===== config.mk =====
export PLATFORM = asap7
export DESIGN_NAME = fib_seq_gen
export DESIGN_NICKNAME = d
export VERILOG_FILES = /design/src/rtl/fib_seq_gen.sv
export SDC_FILE = /design/constraint.sdc
export NUM_CORES = 1
export LEC_CHECK = 0
export ABC_AREA = 0
export BUFFER_PORTS_ARGS = -buffer_cell BUFx2_ASAP7_75t_R
export CAP_MARGIN = 0
export CORE_ASPECT_RATIO = 2
export CORE_MARGIN = 3
export CORE_UTILIZATION = 50
export CORNER = TC
export CTS_CLUSTER_SIZE = 20
export DETAILED_ROUTE_END_ITERATION = 8
export GPL_TIMING_DRIVEN = 0
export PLACE_DENSITY = 0.77
export SLEW_MARGIN = 10
export SYNTH_ARGS = -nofsm -noshare
export SYNTH_HDL_FRONTEND = slang
export SYNTH_SLANG_ARGS = --single-unit
export TNS_END_PERCENT = 20

===== constraint.sdc =====
# times in ps, capacitances in fF
create_clock -name clk -period 280 [get_ports clk]
set_clock_uncertainty 5 [all_clocks]
set_input_delay 56 -clock clk [delete_from_list [all_inputs] [get_ports clk]]
set_output_delay 56 -clock clk [all_outputs]
set_load 0.5 [all_outputs]

===== src/rtl/fib_seq_gen.sv =====
// Additive-recurrence stream source: a <= b, b <= a + b on each accepted term.
// Programmable seeds, optional term limit, wrap/saturate policy and sticky overflow.
module fib_seq_gen #(
    parameter int          WIDTH     = 8,
    parameter int unsigned SEED0     = 0,
    parameter int unsigned SEED1     = 1,
    parameter bit          SATURATE  = 1'b0,
    parameter int unsigned MAX_TERMS = 0
) (
    input  logic             clk,
    input  logic             rst,
    input  logic             start_i,
    input  logic             stop_i,
    input  logic             load_i,
    input  logic [WIDTH-1:0] load_a_i,
    input  logic [WIDTH-1:0] load_b_i,
    output logic             out_valid_o,
    input  logic             out_ready_i,
    output logic [WIDTH-1:0] out_data_o,
    output logic             ovf_o,
    output logic             done_o,
    output logic [15:0]      idx_o
);

    // state   | meaning
    // ST_IDLE | stopped; seeds may be loaded, start_i begins a run
    // ST_RUN  | streaming; one term offered per cycle
    // ST_DONE | term limit reached; start_i resumes, load_i reseeds
    typedef enum logic [1:0] {
        ST_IDLE = 2'd0,
        ST_RUN  = 2'd1,
        ST_DONE = 2'd2
    } state_t;

    localparam logic [15:0] LAST_IDX = (MAX_TERMS == 0) ? 16'd0 : 16'(MAX_TERMS - 1);
    localparam bit          LIMITED  = (MAX_TERMS != 0);

    state_t           r_state;
    state_t           w_state_nxt;
    logic [WIDTH-1:0] r_a;
    logic [WIDTH-1:0] r_b;
    logic [15:0]      r_idx;
    logic             r_ovf;
    logic [WIDTH-1:0] w_a_nxt;
    logic [WIDTH-1:0] w_b_nxt;
    logic [15:0]      w_idx_nxt;
    logic             w_ovf_nxt;

    logic [WIDTH:0]   w_sum;
    logic             w_carry;
    logic [WIDTH-1:0] w_b_adv;
    logic             w_xfer;
    logic             w_last;

    assign w_sum   = {1'b0, r_a} + {1'b0, r_b};
    assign w_carry = w_sum[WIDTH];
    assign w_b_adv = (SATURATE && w_carry) ? {WIDTH{1'b1}} : w_sum[WIDTH-1:0];
    assign w_xfer  = (r_state == ST_RUN) && out_ready_i;
    assign w_last  = LIMITED && (r_idx == LAST_IDX);

    always_ff @(posedge clk or posedge rst) begin
        if (rst) begin
            r_state <= ST_IDLE;
            r_a     <= WIDTH'(SEED0);
            r_b     <= WIDTH'(SEED1);
            r_idx   <= 16'd0;
            r_ovf   <= 1'b0;
        end else begin
            r_state <= w_state_nxt;
            r_a     <= w_a_nxt;
            r_b     <= w_b_nxt;
            r_idx   <= w_idx_nxt;
            r_ovf   <= w_ovf_nxt;
        end
    end

    always_comb begin
        w_state_nxt = r_state;
        w_a_nxt     = r_a;
        w_b_nxt     = r_b;
        w_idx_nxt   = r_idx;
        w_ovf_nxt   = r_ovf;
        case (r_state)
            ST_IDLE, ST_DONE: begin
                // A load from DONE returns to IDLE unless start_i lifts it straight to RUN.
                if (load_i) begin
                    w_a_nxt     = load_a_i;
                    w_b_nxt     = load_b_i;
                    w_ovf_nxt   = 1'b0;
                    w_idx_nxt   = 16'd0;
                    w_state_nxt = ST_IDLE;
                end
                if (start_i) begin
                    w_state_nxt = ST_RUN;
                    w_idx_nxt   = 16'd0;
                end
            end
            ST_RUN: begin
                if (w_xfer) begin
                    w_a_nxt   = r_b;
                    w_b_nxt   = w_b_adv;
                    w_ovf_nxt = r_ovf | w_carry;
                    w_idx_nxt = r_idx + 16'd1;
                    if (w_last) begin
                        w_state_nxt = ST_DONE;
                    end else if (stop_i) begin
                        w_state_nxt = ST_IDLE;
                    end
                end else if (stop_i) begin
                    w_state_nxt = ST_IDLE;
                end
            end
            default: begin
                w_state_nxt = ST_IDLE;
            end
        endcase
    end

    assign out_valid_o = (r_state == ST_RUN);
    assign done_o      = (r_state == ST_DONE);
    assign out_data_o  = r_a;
    assign idx_o       = r_idx;
    assign ovf_o       = r_ovf;

endmodule


==> results of run 1 <==
## worst max-delay path, delay by kind of cell (launching register included)
kind / cells / cell delay [ps]
and+or+nand+nor: 1 / 58
AOI/OAI and AO/OA: 2 / 73
DFF: 1 / 81
xor gates and xnor gates: 2 / 70
## final cells by class
cell class	count	area, um2	share of cell area, %
Timing Repair Buffer	65	5.19	12.1
Inverter	35	1.57	3.66
Clock inverter	3	0.248	0.576
Clock buffer	5	0.510	1.19
Sequential cell	34	12.9	29.9
Buffer	15	1.41	3.28
Tie cell	35	1.53	3.56
Multi-Input combinational cell	156	17.3	40.2
Tap cell	82	2.39	5.55
## state kept, by name, summed over array words and instances (netlist names)
name and flops:
out_data_o 8, r_state 1, idx_o 16, r_b 8, ovf_o 1
## repair_timing
item,in CTS,in global routing
pin swaps,13,7
hold buffers,0,0
resized for setup,9,1
setup buffers,13,4
endpoints found under the setup margin,11,11
endpoints found under the hold margin,0,0
gates cloned,0,0
## final timing paths
kind	end	startpoint	cells past startpoint
min in group asynchronous	r_b[5]	rst	2
setup / recovery	r_b[7]	out_data_o[4]	5
hold / removal	r_state[0]	stop_i	3
max in group asynchronous	r_b[0]	rst	4
hold reg to reg	ovf_o	ovf_o	1
setup reg to reg	r_b[7]	out_data_o[4]	5
## cell usage in the layout (no fill, tap or decap), types with 2 or more instances in the layout
master and n:
AO22x1 2, OR2x2 9, OR3x1 13, AOI21x1 12, BUFx6f 7, NOR2x1 3
AO221x1 2, OA21x2 3, BUFx4 5, TIEHIx1 34, AND5x1 2, OA222x2 2
OR3x2 2, BUFx2 55, OAI21x1 12, MAJx2 4, BUFx3 18, AO21x1 9
INVx1 34, AND2x2 9, DFFASRHQNx1 34, OA211x2 14, AO32x1 2, OR5x1 2
NAND2x1 19, INVx3 2, AND3x1 12, XOR2x2 3, XNOR2x2 11
## cell usage after synthesis, drive strengths merged (3+ instances only)
library cell   n  area (um2)
AO221          3       0.452
AO21           9       0.787
OR3           15        1.33
DFFASRHQN     34        12.9
OA21           3       0.306
XNOR2         12        1.94
XOR2           3       0.481
OA211         14        1.63
INV           35        1.53
NAND2         19        1.66
AOI21         12        1.40
AND3          12        1.05
BUF           15        1.27
MAJ            4       0.525
OAI21         12        1.40
AND2           9       0.787
OR2            9       0.787
NOR2           4       0.350
## per-layer routing
layer,part of all wire (%),GRT usage [%]
M2,29,7.47
M5,6.1,2.15
M7,0,0
M4,11,2.22
M3,54,10.6
M6,0,0
## cell families (layout without fill, tap and decap cells)
family          count (synthesis)  count (layout)  synth area share [%]
simple gates                   73              73                  19.8
fa+ha+maj                       5               5                  2.21
compound gates                 63              63                  22.9
other cells                     2              35                 0.265
xor+xnor                       15              15                  7.33
flops                          34              34                  39.0
buf+inv                        50             123                  8.48
## where the power goes
part	internal [mW]	switching, mW
logic	0.256	0.197
registers	0.167	0.0423
clock network	0.0375	0.0549
total	0.461	0.294
## through the flow
| stage | std cells | hold slack [ps] |
|---|---|---|
| 2_1_floorplan | 275 | 52.9 |
| 3_3_place_gp | 403 | 55.8 |
| 3_5_place_dp | 405 | 57.5 |
| 4_1_cts | 426 | 12.9 |
| 5_1_grt | 430 | 10.5 |
| 6_report | 430 | 13.8 |
==> metrics.md, run 1 <==
| Metric | Value |
|---|---|
| CTS Sinks | `34` |
| Detailed-routing iteration count for the pre-antenna-repair pass | `4` |
| Wire length per cell after detailed routing | `1.88 um` |
| Global-route wire length before repair | `1.21 mm` |
| Unrepaired setup endpoints after global routing | `true` |
| Remaining routing DRC violations | `0` |
| Worst Setup Start Kind | `flip-flop` |
| Full die area | `205 um2` |
| Crit path arrival time | `341 ps` |
| Total count of hold-check failures in the final report | `0` |
| Largest net degree at the start of global routing | `14` |
| Vias per inst | `5.91` |
| Crit path cell chain | `XNOR2x2, OR5x1, AO32x1, XNOR2x1, AO221x2` |
| Synth-to-layout area growth | `30.4%` |
| Placer congestion estimate | `0.491` |
| Violations in the final reports | `negative setup slack` |
| Number of distinct library cell variants in the gate-level netlist after synthesis | `36` |
| CTS tree | `done` |
| Overall die height | `17.5 um` |
| Length of routed wiring on M2 | `232 um` |
| Yosys warning total | `1` |
| M3 routed wirelength | `439 um` |
| Period minus WS final | `295 ps` |
| Setup slack on the worst flop-to-flop path | `-15 ps` |
| Std-Cell Rows | `41` |
| Worst-case vdd ir drop | `0.00952 V` |
| Detailed-placement wirelength estimate | `658 um` |
| Root buffer selected by CTS | `BUFx4` |
| Pleak | `30.8 nW` |
| Proportion of synthesized chip area in sequential cells | `39.0%` |
| Final core utilization | `68.6%` |
| Crit path setup slack, layout | `-15.0 ps` |
| I/O pin total | `49` |
| Async set-or-reset flop fraction in the synthesized netlist | `100%` |
| Count of nets left with antenna violations after detail routing | `0` |
| Clock buffers created by TritonCTS | `5` |
| Starting DRT DRC Count | `21` |
| Outcome | `finished, violations left` |
| Fill cells | `376` |
| Via count of the first global-routing pass | `2486` |
| Final design area excluding fillers | `43.1 um2` |
| Vias | `2543` |
| Insertion delay of the later-clocked pin in the worst-skew pair | `57 ps` |
| M4 wire len | `86 um` |
| Final number of setup-violating endpoints | `7` |
| Global route overflow | `0` |
| Synth Flop Type | `DFFASRHQNx1` |
| Post-layout total power | `0.755 mW` |
| IO Port Bufs | `46` |
| Sum of routed wire length over all layers | `808 um` |
| # diodes | `0` |
| Clock transition at the registers of the reported paths | `24 ps` |
| Synthesized flop and latch total | `34` |
| Net count reported at finish | `370` |
| PD cells | `17500 nW/um2` |
| Effective utilization at floorplan | `52.6%` |
| Critical path endpoint category | `flip-flop` |
| Max cap viols | `0` |
| Area after DPL | `40.5 um2` |
| Upper clock frequency limit | `3390 MHz` |
| Critical path data required time | `326 ps` |
| Number of slew-limit violations in the final report | `0` |
| Layout cell share with drive strength beyond 1 | `42.8%` |
| Die Width | `11.7 um` |
| Final total negative setup slack | `-57.8 ps` |
| Placement-stage worst setup slack | `-22.2 ps` |
| Share of the clock period used by the worst path after layout | `105%` |
| Worst hold path type | `in -> reg` |
| Clk buf depth | `2` |
| CTS H-tree depth | `2` |
| Max_slew headroom | `62.1%` |
| Crit Path Class | `reg -> reg` |
| CORE AREA | `62.8 um2` |
| Largest fanout on the critical path | `6` |
| CP max stage cell | `DFFASRHQNx1` |
| Synthesized cell area | `33.0 um2` |
| Max incr delay on CP | `81 ps` |
| Instance count of the mapped netlist | `242` |
| Mean cell area of the mapped netlist | `0.136 um2` |
| Tot GR Track Use | `4.65%` |
| Slew at the pin closest to its max-slew limit | `121 ps` |
No activity file was read; power rests on OpenSTA's default activity.
==> inputs of run 2 (changes only) <==
--- a/config.mk
+++ b/config.mk
@@ -5,9 +5,9 @@
 export SDC_FILE = /design/constraint.sdc
 export NUM_CORES = 1
 export LEC_CHECK = 0
-export ABC_AREA = 0
+export ABC_AREA = 1
 export BUFFER_PORTS_ARGS = -buffer_cell BUFx2_ASAP7_75t_R
-export CAP_MARGIN = 0
+export CAP_MARGIN = 20
 export CORE_ASPECT_RATIO = 2
 export CORE_MARGIN = 3
 export CORE_UTILIZATION = 50
@@ -15,7 +15,7 @@
 export CTS_CLUSTER_SIZE = 20
 export DETAILED_ROUTE_END_ITERATION = 8
 export GPL_TIMING_DRIVEN = 0
-export PLACE_DENSITY = 0.77
+export PLACE_DENSITY = 0.81
 export SLEW_MARGIN = 10
 export SYNTH_ARGS = -nofsm -noshare
 export SYNTH_HDL_FRONTEND = slang
==> run 2 against run 1 <==
Compared with the run above:
- the flow now finishes without violations
- via count rose by 6.3%
- register-to-register slack improved by 21 ps
- final cell count rose by 10%
- die area rose by 6.4%
- setup slack improved by 20 ps
- non-clock buffer count fell by 13
- critical path depth fell by 1
- synthesized cell count rose by 20%
- final area rose by 6.8%
- utilization fell by 2.5 points
==> metrics.md, run 2 <==
| Metric | Value |
|---|---|
| Most frequent cell on the critical path | `BUFx6f` |
| Root buffer selected by CTS | `BUFx4` |
| Full die area | `218 um2 (+6.4%)` |
| PD cells | `17200 nW/um2 (-1.8%)` |
| Worst path depth | `4 (-1)` |
| Setup slack on the worst flop-to-flop path | `6 ps (+21 ps)` |
| Global-route wire length before repair | `1.33 mm (+10%)` |
| Max_slew headroom | `50.9% (-11 points)` |
| Commonest cells after routing, fill and taps aside | `BUFx2 (53), INVx1 (42), NOR2x1 (34), DFFASRHQNx1 (34), TIEHIx1 (34)` |
| Worst setup path start | `r_state[0]` |
| Net count reported at finish | `409 (+11%)` |
| Max cap viols | `0 (unchanged)` |
| Tot GR Track Use | `4.80% (+0.15 points)` |
| I/O pin total | `49 (unchanged)` |
| Launching point of the worst reg2reg path | `out_data_o[0]` |
| Yosys top cell by area | `DFFASRHQNx1` |
| CTS Sinks | `34 (unchanged)` |
| Number of slew-limit violations in the final report | `0 (unchanged)` |
| Clock transition at the registers of the reported paths | `21 ps (-4 ps)` |
| Synthesized cell area | `36.7 um2 (+11%)` |
| Std-Cell Rows | `43 (+4.9%)` |
| Count of nets left with antenna violations after detail routing | `0 (unchanged)` |
| Final number of setup-violating endpoints | `0 (-7)` |
| Dominant cells by area after synthesis | `DFFASRHQNx1 (35%), OAI21x1 (9.2%), NOR2x1 (8.3%), NAND2x1 (7.1%), AO21x1 (5.7%)` |
| Flip-flop count of the largest register, all copies and words added | `16 (unchanged)` |
| Slew at the pin closest to its max-slew limit | `157 ps (+35.7 ps)` |
| Starting DRT DRC Count | `44 (+110%)` |
| Unrepaired setup endpoints after global routing | `true` |
| Vias per inst | `5.72 (-3.3%)` |
| Number of distinct library cell variants in the gate-level netlist after synthesis | `30 (-17%)` |
| Insertion delay of the later-clocked pin in the worst-skew pair | `56 ps (about the same)` |
| Global routing M2 resource utilization | `7.03% (-0.44 points)` |
| Remaining routing DRC violations | `0 (unchanged)` |
| Critical path data required time | `219 ps (-107 ps)` |
| Total count of hold-check failures in the final report | `0 (unchanged)` |
| Wire length per cell after detailed routing | `1.84 um (-2.1%)` |
| Layout cell share with drive strength beyond 1 | `32.0% (-11 points)` |
| Clk buf depth | `2 (unchanged)` |
| Instance count of the mapped netlist | `290 (+20%)` |
| Worst hold path type | `in -> reg` |
| RR Endpoint | `r_b[4]` |
| Worst Setup Start Kind | `flip-flop` |
| Period minus WS final | `275 ps (-20.4 ps)` |
| Final design area excluding fillers | `46.0 um2 (+6.8%)` |
| CP max stage cell | `DFFASRHQNx1` |
| Most common cell after layout, fill and taps aside | `BUFx2` |
| Critical path buffers and inverters | `4 (+4)` |
| Final total negative setup slack | `0 ps (+57.8 ps)` |
| Largest net degree at the start of global routing | `35 (+21)` |
| Fraction of M3 tracks used by global routing | `11.4% (+0.74 points)` |
| Most frequent cells after synthesis | `INVx1 (43), NOR2x1 (35), DFFASRHQNx1 (34)` |
| CTS tree | `done` |
| Detailed-routing iteration count for the pre-antenna-repair pass | `2 (-2)` |
| Upper clock frequency limit | `3640 MHz (+7.4%)` |
| M3 routed wirelength | `480 um (+9.3%)` |
| Delay-heaviest family, CP | `buffers and inverters` |
| Hold_buf cts | `0 (unchanged)` |
| CTS H-tree depth | `2 (unchanged)` |
| Number of cell instances on the worst register-to-register path | `8 (+3)` |
| Crit Path Class | `reg -> out` |
| Area after DPL | `44.1 um2 (+8.9%)` |
| Most used routing layer in global routing | `M3` |
| Vias | `2704 (+6.3%)` |
| Effective utilization at floorplan | `52.8% (+0.16 points)` |
| # diodes | `0 (unchanged)` |
| Overall die height | `18.1 um (+3.6%)` |
| Largest fanout on the critical path | `10 (+4)` |
| Area share of the largest cell type after synthesis | `35.1% (-3.9 points)` |
| M4 wire len | `72 um (-16%)` |
| Max incr delay on CP | `62 ps (-19 ps)` |
| Outcome | `complete, no violations` |
| Via count of the first global-routing pass | `2706 (+8.8%)` |
| Crit path arrival time | `214 ps (-127 ps)` |
| Critical path endpoint category | `output port` |
| M4 routing resource usage after global routing | `2.04% (-0.19 points)` |
| Minimum hold slack | `2.37 ps (-11.4 ps)` |
| IO Port Bufs | `47 (+2.2%)` |
| End point of the critical path | `out_valid_o` |
| Pleak | `31.8 nW (+3.3%)` |
| Placer congestion estimate | `0.537 (+9.3%)` |
| Detailed-placement wirelength estimate | `701 um (+6.5%)` |
| Async set-or-reset flop fraction in the synthesized netlist | `100% (unchanged)` |
| Length of routed wiring on M2 | `243 um (+4.7%)` |
| Clock buffers created by TritonCTS | `5 (unchanged)` |
| Global route overflow | `0 (unchanged)` |
| Proportion of synthesized chip area in sequential cells | `35.1% (-3.9 points)` |
| Crit path cell chain | `BUFx6f, INVx5, BUFx6f, BUFx2` |
| Synth Flop Type | `DFFASRHQNx1` |
| Fill cells | `433 (+15%)` |
| Die Width | `12.1 um (+2.7%)` |
| Leading cell type by number of instances after synthesis | `INVx1` |
| Worst-case vdd ir drop | `0.00497 V (-48%)` |
| Mean cell area of the mapped netlist | `0.127 um2 (-7.2%)` |
| Synth-to-layout area growth | `25.3%` |
| Yosys warning total | `1 (unchanged)` |
| Synthesized flop and latch total | `34 (unchanged)` |
| CORE AREA | `69.6 um2 (+11%)` |
| Sum of routed wire length over all layers | `870 um (+7.7%)` |
| Share of the clock period used by the worst path after layout | `98.1% (-7.3 points)` |
[run 2: layout make-up]
cell class / count / area [um2] / share of cell area (%)
repair buffers: 56 / 4.21 / 9.16
plain buffers: 11 / 1.01 / 2.19
multi-input cells: 198 / 20.8 / 45.3
clock buffers: 8 / 0.962 / 2.09
tie cells: 35 / 1.53 / 3.33
inverters: 45 / 2.06 / 4.47
well taps: 86 / 2.51 / 5.45
flip-flops and latches: 34 / 12.9 / 28.0
[run 2: how the worst min path moves through the flow]
stage | to | cells past startpoint | from
6_report | r_state[0] | 2 | stop_i
4_1_cts | r_state[0] | 2 | stop_i
2_1_floorplan | r_state[0] | 1 | stop_i
3_5_place_dp | idx_o[14] | 1 | idx_o[14]
5_1_grt | r_state[0] | 2 | stop_i
3_3_place_gp | idx_o[14] | 1 | idx_o[14]
[run 2: through the flow]
step / power (mW) / worst slack [ps] / instances / utilization, %
floorplan: 0.595 / -9.08 / 323 / -
global route: 0.824 / -5.11 / 473 / 66.1
global placement: 0.656 / -22.7 / 456 / 63.4
finish: 0.791 / 5.41 / 473 / 66.1
CTS: 0.784 / 0.0807 / 467 / 65.2
detailed placement: 0.663 / -24.5 / 456 / 63.4
[run 2: cell families after synthesis]
| logic type | synth area share, % |
|---|---|
| adders and majority gates | 0.556 |
| buffers and inverters | 8.10 |
| and+or+nand+nor | 26.9 |
| other | 0.238 |
| AOI/OAI and AO/OA | 24.7 |
| xor gates and xnor gates | 4.37 |
| DFF | 35.1 |
[run 2: power by group]
group | switching [mW] | internal (mW)
sequential | 0.0407 | 0.158
clock | 0.0502 | 0.0625
combinational | 0.264 | 0.216
[run 2: what timing repair did]
item	CTS	global route
hold endpoints to repair	0	0
setup buffers	3	6
resized for setup	3	1
pin swaps	2	4
setup endpoints to repair	3	8
[run 2: per-layer routing]
| layer | share of wire (%) | vias up |
|---|---|---|
| M7 | 0 | - |
| M6 | 0 | 0 |
| M5 | 8.5 | 0 |
| M4 | 8.3 | 51 |
| M3 | 55 | 122 |
| M2 | 28 | 1460 |
| M1 | - | 1071 |
